[config.mk]
export PLATFORM = ihp-sg13g2
export DESIGN_NAME = ram_rd_transpose_flat
export DESIGN_NICKNAME = d
export VERILOG_FILES = /design/src/rtl/ram_rd_transpose_pkg.sv /design/src/rtl/ram_rd_transpose_if.sv /design/src/rtl/ram_rd_transpose_rd_skid_fifo.sv /design/src/rtl/ram_rd_transpose.sv /design/src/flat_wrapper.sv
export SDC_FILE = /design/constraint.sdc
export NUM_CORES = 1
export LEC_CHECK = 0
export BUFFER_PORTS_ARGS = -buffer_cell sg13g2_buf_4
export CAP_MARGIN = 10
export CORE_MARGIN = 24
export CORE_UTILIZATION = 55
export DETAILED_ROUTE_END_ITERATION = 6
export PLACE_DENSITY = 0.88
export SYNTH_ARGS = -nofsm -noshare
export SYNTH_HDL_FRONTEND = slang
export SYNTH_SLANG_ARGS = --single-unit
[constraint.sdc]
create_clock -name clk -period 1.3 [get_ports clk]
set_input_delay 0.26 -clock clk [delete_from_list [all_inputs] [get_ports clk]]
set_output_delay 0.26 -clock clk [all_outputs]
set_load 0.01 [all_outputs]
[src/rtl/ram_rd_transpose_pkg.sv]
// Shared DCT types and sizing for the transpose-buffer read engine.
// PINGPONG_EN doubles the RAM depth so two blocks alternate banks.
package ram_rd_transpose_pkg;

    localparam int DCT_N      = 8;
    localparam int DCT_DATA_W = 10;

`ifdef PINGPONG_EN
    localparam int DCT_DEPTH  = 2 * DCT_N * DCT_N;
`else
    localparam int DCT_DEPTH  = DCT_N * DCT_N;
`endif
    localparam int DCT_ADDR_W = $clog2(DCT_DEPTH);

    typedef struct packed {
        logic [DCT_DATA_W-1:0] data;
        logic                  valid;
    } dctPort_t;

endpackage

[src/rtl/ram_rd_transpose_if.sv]
// Control, RAM read port and output stream of the transpose read engine.
// PINGPONG_EN adds the rd_bank indicator.
interface ram_rd_transpose_if
    import ram_rd_transpose_pkg::*;
#(
    parameter int DATA_WIDTH = DCT_DATA_W,
    parameter int AW         = DCT_ADDR_W
);
    logic                  start;
    logic                  busy;
    logic                  done;
    logic [AW-1:0]         rd_addr;
    logic                  rd_en;
    logic [DATA_WIDTH-1:0] rd_data;
    logic [DATA_WIDTH-1:0] out_data;
    logic                  out_valid;
    logic                  out_ready;
    logic                  out_last;
`ifdef PINGPONG_EN
    logic                  rd_bank;
`endif

    modport master (
        input  start, rd_data, out_ready,
        output busy, done, rd_addr, rd_en, out_data, out_valid, out_last
`ifdef PINGPONG_EN
        , rd_bank
`endif
    );

    modport slave (
        output start, rd_data, out_ready,
        input  busy, done, rd_addr, rd_en, out_data, out_valid, out_last
`ifdef PINGPONG_EN
        , rd_bank
`endif
    );

endinterface

[src/rtl/ram_rd_transpose_rd_skid_fifo.sv]
// 2-entry synchronous FIFO that absorbs the 1-cycle RAM read latency.
// Caller guarantees no push when full and no pop when empty.
module ram_rd_transpose_rd_skid_fifo #(
    parameter int W = 11
) (
    input  logic         clk,
    input  logic         rst_n,
    input  logic         push,
    input  logic [W-1:0] push_data,
    input  logic         pop,
    output logic [W-1:0] head,
    output logic [1:0]   occ
);
    logic [W-1:0] mem [2];
    logic         wr_ptr;
    logic         rd_ptr;

    assign head = mem[rd_ptr];

    always_ff @(posedge clk or negedge rst_n) begin
        if (!rst_n) begin
            for (int i = 0; i < 2; i++) mem[i] <= '0;
            wr_ptr <= 1'b0;
            rd_ptr <= 1'b0;
            occ    <= 2'd0;
        end else begin
            if (push) begin
                mem[wr_ptr] <= push_data;
                wr_ptr      <= ~wr_ptr;
            end
            if (pop) rd_ptr <= ~rd_ptr;
            occ <= occ + {1'b0, push} - {1'b0, pop};
        end
    end

endmodule

[src/rtl/ram_rd_transpose.sv]
// Column-major read engine for the 8x8 DCT transpose buffer.
// PINGPONG_EN: alternate between two N*N banks, toggling on each done.
module ram_rd_transpose
    import ram_rd_transpose_pkg::*;
#(
    parameter int DATA_WIDTH = DCT_DATA_W,
    parameter int N          = DCT_N
) (
    input  logic clk,
    input  logic rst_n,
    ram_rd_transpose_if.master bus
);
    localparam int CW = (N > 1) ? $clog2(N) : 1;
    localparam int BW = $clog2(N * N);

    localparam logic [1:0] IDLE  = 2'd0;
    localparam logic [1:0] ISSUE = 2'd1;
    localparam logic [1:0] DRAIN = 2'd2;

    logic [1:0]          state;
    logic [CW-1:0]       r;
    logic [CW-1:0]       c;
    logic                inflight;
    logic                inflight_last;
    logic                issue_last;
    logic                rd_en;
    logic                pop;
    logic                done;
    logic [1:0]          occ;
    logic [DATA_WIDTH:0] head;
    logic [BW-1:0]       base_addr;
    dctPort_t            out_port;
`ifdef PINGPONG_EN
    logic                bank;
`endif

    assign issue_last = (r == CW'(N - 1)) && (c == CW'(N - 1));
    assign out_port   = '{data: head[DATA_WIDTH-1:0], valid: (occ != 2'd0)};
    assign pop        = out_port.valid && bus.out_ready;
    // Credit: entries held plus the read in flight, net of this cycle's pop, must leave a slot.
    assign rd_en      = (state == ISSUE) &&
                        (({1'b0, occ} + {2'b0, inflight}) < (3'd2 + {2'b0, pop}));
    assign done       = (state == DRAIN) && pop && head[DATA_WIDTH];
    assign base_addr  = BW'(r) * BW'(N) + BW'(c);

`ifdef PINGPONG_EN
    assign bus.rd_addr = {bank, base_addr};
    assign bus.rd_bank = bank;
`else
    assign bus.rd_addr = base_addr;
`endif
    assign bus.rd_en     = rd_en;
    assign bus.busy      = (state != IDLE);
    assign bus.done      = done;
    assign bus.out_valid = out_port.valid;
    assign bus.out_data  = out_port.data;
    assign bus.out_last  = out_port.valid && head[DATA_WIDTH];

    always_ff @(posedge clk or negedge rst_n) begin
        if (!rst_n) begin
            state         <= IDLE;
            r             <= '0;
            c             <= '0;
            inflight      <= 1'b0;
            inflight_last <= 1'b0;
`ifdef PINGPONG_EN
            bank          <= 1'b0;
`endif
        end else begin
            inflight      <= rd_en;
            inflight_last <= rd_en && issue_last;
            case (state)
                IDLE: if (bus.start) state <= ISSUE;
                ISSUE: if (rd_en) begin
                    // Row runs fastest so consecutive reads walk down a column.
                    if (r == CW'(N - 1)) begin
                        r <= '0;
                        c <= (c == CW'(N - 1)) ? '0 : c + CW'(1);
                    end else begin
                        r <= r + CW'(1);
                    end
                    if (issue_last) state <= DRAIN;
                end
                DRAIN: if (done) begin
                    state <= IDLE;
`ifdef PINGPONG_EN
                    bank  <= ~bank;
`endif
                end
                default: state <= IDLE;
            endcase
        end
    end

    ram_rd_transpose_rd_skid_fifo #(.W(DATA_WIDTH + 1)) u_fifo (
        .clk       (clk),
        .rst_n     (rst_n),
        .push      (inflight),
        .push_data ({inflight_last, bus.rd_data}),
        .pop       (pop),
        .head      (head),
        .occ       (occ)
    );

endmodule
[src/flat_wrapper.sv]
// flat-port wrapper written by rule: the top's interface ports become plain ports
module ram_rd_transpose_flat import ram_rd_transpose_pkg::*;
#(
    parameter int DATA_WIDTH = DCT_DATA_W,
    parameter int N          = DCT_N
)
  (clk, rst_n, bus_start, bus_rd_data, bus_out_ready, bus_busy, bus_done, bus_rd_addr, bus_rd_en, bus_out_data, bus_out_valid, bus_out_last);
  ram_rd_transpose_if #(.DATA_WIDTH(DATA_WIDTH)) bus_i ();
  input  logic clk;
  input  logic rst_n;
  input wire logic [$bits(bus_i.start)-1:0] bus_start;
  input wire logic [$bits(bus_i.rd_data)-1:0] bus_rd_data;
  input wire logic [$bits(bus_i.out_ready)-1:0] bus_out_ready;
  output wire logic [$bits(bus_i.busy)-1:0] bus_busy;
  output wire logic [$bits(bus_i.done)-1:0] bus_done;
  output wire logic [$bits(bus_i.rd_addr)-1:0] bus_rd_addr;
  output wire logic [$bits(bus_i.rd_en)-1:0] bus_rd_en;
  output wire logic [$bits(bus_i.out_data)-1:0] bus_out_data;
  output wire logic [$bits(bus_i.out_valid)-1:0] bus_out_valid;
  output wire logic [$bits(bus_i.out_last)-1:0] bus_out_last;
  assign bus_i.start = bus_start;
  assign bus_i.rd_data = bus_rd_data;
  assign bus_i.out_ready = bus_out_ready;
  assign bus_busy = bus_i.busy;
  assign bus_done = bus_i.done;
  assign bus_rd_addr = bus_i.rd_addr;
  assign bus_rd_en = bus_i.rd_en;
  assign bus_out_data = bus_i.out_data;
  assign bus_out_valid = bus_i.out_valid;
  assign bus_out_last = bus_i.out_last;
  ram_rd_transpose #(.DATA_WIDTH(DATA_WIDTH), .N(N)) u_core (.clk(clk), .rst_n(rst_n), .bus(bus_i));
endmodule
-- After elaboration in Yosys (flattened, before gate mapping)
Cells that the tools add are included.
- word-level logic and storage cells: 60
- register bits after elaboration: 36
- bits in latches: 0
- memories: 0
- bits in writable memories: 0
- input port bits: 14
- ROM bits: 0
- magnitude comparators: 4
- multiplexer cells: 13
- add/subtract/negate cells: 7
- multiply operators: 0
- divide/modulo/power cells: 0
- shift operators: 0
- equal/unequal tests: 8
- bitwise gates (word level): 4
- reduce and logical (&&, ||, !) cells: 14
- operator list (operator ; number):
    2-to-1 mux 11 bit ; 4
    bitwise mux 22 bit ; 1
    demux 11 bit (select 1 bit) ; 1
    logical AND 1 bit ; 8
    2-to-1 mux 2 bit ; 4
    adder 3 x 1 -> 3 bit (second input constant) ; 2
    adder 6 x 3 -> 6 bit ; 1
    == test 3 bit (second input constant) ; 2
    2-to-1 mux 3 bit ; 2
    one-hot mux 2 bit (3 select lines) ; 1
    >= comparator 2 bit (second input constant) ; 2
    inequality test 2 x 1 -> 1 bit (second input constant) ; 2
    inequality test 2 bit (second input constant) ; 2
    NOT 1 -> 2 bit ; 2
    AND reduction 4 bit ; 1
    nonzero test 2 bit ; 2
    adder 2 x 1 -> 3 bit ; 1
    adder 2 x 1 -> 3 bit (first input constant) ; 1
    less-than comparator 3 bit ; 1
    AND reduction 3 bit ; 1
    adder 2 x 1 -> 2 bit ; 1
    == test 2 x 1 -> 1 bit (second input constant) ; 1
    == test 2 bit (second input constant) ; 1
    zero test 2 bit ; 1
    4 further kinds ; 5

-- Longest topological paths before layout
- depth in word-level cells: 7
- mapped depth: 5
- depth with buffers taken out: 4

-- Hierarchy
Synthesis repeated with hierarchy kept, for this count alone.
- cell total of the unflattened synthesis: 114
- area total of the unflattened synthesis: 2886.7 µm²
- modules (own cells, without submodules) (module ; area an instance (µm²) ; instances ; cells an instance):
    ram_rd_transpose_rd_skid_fifo ; 2048.5 ; 1 ; 72
    ram_rd_transpose ; 838.3 ; 1 ; 42

-- Least setup slack after synthesis
No wires, ideal clock.
- path type: in2out
- from: input port bus_out_ready
- to: output port bus_rd_en
- stages on the path: 4
- setup slack: 0.355 ns
- data arrival time: 0.685 ns
- buffers on the path: 0
- cells stage by stage: nor2b_1 -> nand2b_1 -> nand3_1 -> inv_1
- cells in the longest elaborated chain, start to end: 4
- ends and longest elaborated chain (item ; RTL line ; source):
    start: declaration ; flat_wrapper.sv:13 ; input wire logic [$bits(bus_i.out_ready)-1:0] bus_out_ready;
    logical AND 1 bit ; ram_rd_transpose.sv:39 ; assign pop = out_port.valid && bus.out_ready;
    adder 2 x 1 -> 3 bit ; ram_rd_transpose.sv:42 ; (({1'b0, occ} + {2'b0, inflight}) < (3'd2 + {2'b0, pop}));
    less-than comparator 3 bit ; ram_rd_transpose.sv:42 ;
    logical AND 1 bit ; ram_rd_transpose.sv:41 ; assign rd_en = (state == ISSUE) &&
    end: declaration ; flat_wrapper.sv:17 ; output wire logic [$bits(bus_i.rd_en)-1:0] bus_rd_en;
No other way between the ends.

-- Worst setup path in the final report
- from: register u_core.u_fifo.rd_ptr
- to: output port bus_done
- cells in the longest elaborated chain, start to end: 5
- ends and longest elaborated chain (item ; RTL line ; source):
    start: declaration ; ram_rd_transpose_rd_skid_fifo.sv:16 ; logic rd_ptr;
    start signal: assignment ; ram_rd_transpose_rd_skid_fifo.sv:31 ; if (pop) rd_ptr <= ~rd_ptr;
    NOT 1 -> 2 bit (not written as such) ; ram_rd_transpose_rd_skid_fifo.sv:18 ; assign head = mem[rd_ptr];
    2-to-1 mux 11 bit (not written as such) (3 in series) ; ram_rd_transpose_rd_skid_fifo.sv:18 ;
    logical AND 1 bit ; ram_rd_transpose.sv:43 ; assign done = (state == DRAIN) && pop && head[DATA_WIDTH];
    end: declaration ; flat_wrapper.sv:15 ; output wire logic [$bits(bus_i.done)-1:0] bus_done;
No other way between the ends. The select of a mux whose other input is x is not followed.

==> load_flow_metrics.sql <==
INSERT INTO impl_metrics (metric_group, metric, value, unit) VALUES
('yosys', 'synthDistinctLibCells', '22', ''),
('worst_setup_path', 'cp_num_buf_inv', '1', ''),
('power', 'power_per_cell_area', '1240', 'nW/µm²'),
('hold_path', 'type_of_the_most_critical_hold_path', 'in2reg', ''),
('placed_design', 'detailed_place.area', '3430', 'µm²'),
('cts', 'clk_transition_reported_paths', '40', 'ps'),
('final_layout', 'area_growth', '25.3', '%'),
('yosys', 'ys_warn_count', '1', ''),
('cts', 'cts_tree', 'built', ''),
('cts', 'h_tree_lvls', '3', ''),
('cts', 'cts_buffers', '9', ''),
('placed_design', 'gp_weighted_congestion', '0.492', ''),
('timing', 'finalCritPeriodShare', '0.966', ''),
('die', 'die_h', '120', 'µm'),
('worst_setup_path', 'crit_slowest_cell', 'dfrbpq_2', ''),
('worst_setup_path', 'critical_path_required', '1040', 'ps'),
('die', 'core_area', '4900', 'µm²'),
('placed_design', 'dp_hpwl', '3950', 'µm'),
('timing', 'whs', '234', 'ps'),
('grt', 'first_global_vias', '1141', ''),
('cts', 'clock-sinks', '36', ''),
('timing', 'timing.final.setup_violations', '0', ''),
('route', 'drt_first_pass_iters', '3', ''),
('yosys', 'synth_seq_area_share', '0.614', ''),
('route', 'detail-route-antenna-nets', '0', ''),
('cts', 'worst_skew_late_latency', '220', 'ps'),
('timing', 'period_minus_slack', '1260', 'ps'),
('die', 'initial_core_util', '0.586', ''),
('status', 'run_status', 'completed', ''),
('worst_setup_path', 'crit_path_max_fanout', '5', ''),
('run', 'max_cap_viols', '0', ''),
('cts', 'cts-root-buf', 'buf_4', ''),
('die', 'dieArea', '14500', 'µm²'),
('die', 'die_w', '120', 'µm'),
('cts', 'cts_hold_buf', '0', ''),
('yosys', 'synth_area_per_cell', '24.3', 'µm²'),
('yosys', 'synth_largest_type_area_fraction', '0.614', ''),
('grt', 'number_of_antenna_violations_at_the_first_check_in_global_routing', '0', ''),
('grt', 'global_route_wire_length_before_repair', '7870', 'µm'),
('timing', 'worst_pin_slew', '314', 'ps'),
('power', 'ir_worst_vdd', '8250', 'µV'),
('timing', 'fmax', '796', 'MHz'),
('final_layout', 'commonest_non_fill_non_tap_cell_in_the_layout', 'buf_4', ''),
('final_layout', 'drive_above_1_share', '0.277', ''),
('yosys', 'synth_fp_nets', '132', ''),
('yosys', 'synth_area', '2870', 'µm²'),
('die', 'top_level_ports', '35', ''),
('placed_design', 'placedCellCount', '158', ''),
('power', 'total_leakage_power', '110', 'nW'),
('route', 'route.detailed.drc', '0', ''),
('route', 'num_vias', '1044', ''),
('timing', 'slew_viol_final', '0', ''),
('final_layout', 'postLayoutCellArea', '3600', 'µm²'),
('worst_setup_path', 'critical_path_arrival', '1000', 'ps'),
('final_layout', 'layoutNonFillerInstCount', '173', ''),
('worst_setup_path', 'critPathCaptureType', 'output pin', ''),
('yosys', 'synth_area_leaders', 'dfrbpq_1, mux2_1, xnor2_1, and2_1, and4_1', ''),
('worst_setup_path', 'path_delay_family', 'simple AND/OR/NAND/NOR gates', ''),
('final_layout', 'design.final.nets', '185', ''),
('timing', 'grt_setup_unrepaired', 'yes', ''),
('worst_setup_path', 'timing.critical_path.cells', 'mux2_1 > nand3_1 > nor3_1 > buf_4', ''),
('final_layout', 'insertedDiodeCount', '0', ''),
('route', 'wirelength', '5050', 'µm'),
('yosys', 'cell_count_after_synthesis', '118', ''),
('worst_setup_path', 'cp_slowest_stage_delay', '220', 'ps'),
('worst_setup_path', 'startpoint_type', 'flop', ''),
('timing', 'headroom_to_the_max_slew_limit', '0.875', ''),
('timing', 'fin_skew', '6.71', 'ps'),
('grt', 'grt_max_degree', '9', ''),
('timing', 'finalHoldViolations', '0', ''),
('route', 'routed_wire_length_per_instance', '29.2', 'µm'),
('cts', 'ctsLongestPathBuffers', '2', ''),
('grt', 'grt_overflow_total', '0', ''),
('worst_setup_path', 'criticalPathCategory', 'reg2out', ''),
('yosys', 'yosys_register_bits', '36', ''),
('final_layout', 'commonest_cells_after_routing_fill_and_taps_aside', 'buf_4, dfrbpq_1, mux2_1', ''),
('route', 'vias_per_inst', '6.03', ''),
('die', 'tap_cells', '0', ''),
('timing', 'drv_fanout', '0', ''),
('yosys', 'synthDominantAreaCellType', 'dfrbpq_1', ''),
('grt', 'grt_util_all_layers', '0.0519', ''),
('route', 'drtIter0Drc', '39', ''),
('die', 'num_rows', '18', ''),
('placed_design', 'io_buffer_count', '34', '');
cells in the mapped netlist (all sizes together):
cell type	number
nor2	1
o21ai	2
nand2	3
mux2	33
or2	2
nor3	1
nand2b	2
nand3	3
a21oi	1
xor2	2
inv	2
nand3b	1
and4	3
xnor2	7
nand4	4
and3	1
buf	4
nor2b	4
and2	6
dfrbpq	36
final timing paths:
kind                       cells past startpoint                              from                           endpoint  slack [ps]
max                                            4  u_core.u_fifo.rd_ptr$_DFFE_PN0P_                           bus_done          40
min                                            3                     bus_out_ready   u_core.u_fifo.rd_ptr$_DFFE_PN0P_         230
max reg2reg                                    3         u_core.inflight$_DFF_PN0_  u_core.u_fifo.mem[17]$_DFFE_PN0P_         250
min reg2reg                                    1           u_core.r[1]$_DFFE_PN0P_            u_core.r[1]$_DFFE_PN0P_         300
max in group asynchronous                      2                             rst_n            u_core.c[0]$_DFFE_PN0P_         760
min in group asynchronous                      1                             rst_n   u_core.u_fifo.mem[2]$_DFFE_PN0P_         240
power by group:
part / switching [W] / internal (W)
clock: 0.000248 / 0.000262
combinational: 0.000561 / 0.000982
sequential: 0.000238 / 0.00218
total: 0.00105 / 0.00342
kinds of logic (layout without fill, tap and decap cells):
logic type / Yosys count / after routing / synth area share
buffers and inverters: 6 / 61 / 0.0152
XOR/XNOR: 9 / 9 / 0.0455
AND/OR/NAND/NOR: 31 / 31 / 0.107
AO/OA/AOI/OAI: 3 / 3 / 0.00948
multiplexers: 33 / 33 / 0.208
flip-flops: 36 / 36 / 0.614
metrics by stage:
step                      setup WS [ps]  setup TNS, ps  utilization  total power (W)
after floorplan                     355              0            -          0.00326
after global placement              227              0        0.700          0.00391
after detailed placement            191              0        0.700          0.00398
after CTS                          17.9              0        0.732          0.00450
after global routing              -32.5          -64.0        0.735          0.00472
final                              44.5              0        0.735          0.00447
worst register-to-register path, stage by stage (launching register included):
cell and delay (ps):
dfrbpq_1 260, nor2b_1 330, buf_8 180, mux2_1 170
metal layers:
metal	GRT usage	routed length (µm)	vias to the layer above
Metal1	-	-	550
Metal2	0.148	3150	482
Metal3	0.0694	1840	12
Metal4	0	52	0
Metal5	0	0	-
registers in the layout, indices dropped and copies added (netlist names):
| name | flops |
|---|---|
| u_core.u_fifo.rd_ptr | 1 |
| u_core.inflight | 1 |
| u_core.inflight_last | 1 |
| u_core.c | 3 |
| u_core.u_fifo.mem | 22 |
| u_core.u_fifo.occ | 2 |
| u_core.u_fifo.wr_ptr | 1 |
| u_core.state | 2 |
| u_core.r | 3 |
layout make-up:
type                            count  area, µm²
Multi-Input combinational cell     76       1070
Clock buffer                        9        131
Fill cell                         208       1300
Sequential cell                    36       1770
Inverter                            2       10.9
Clock inverter                      4       21.8
Timing Repair Buffer               46        606
what timing repair did:
action                                  in CTS  in global routing
resized for setup                            2                  0
pin swaps                                    0                  2
setup buffers                                0                  2
endpoints found under the setup margin       9                  2
Power figures use the tool's default switching activity.
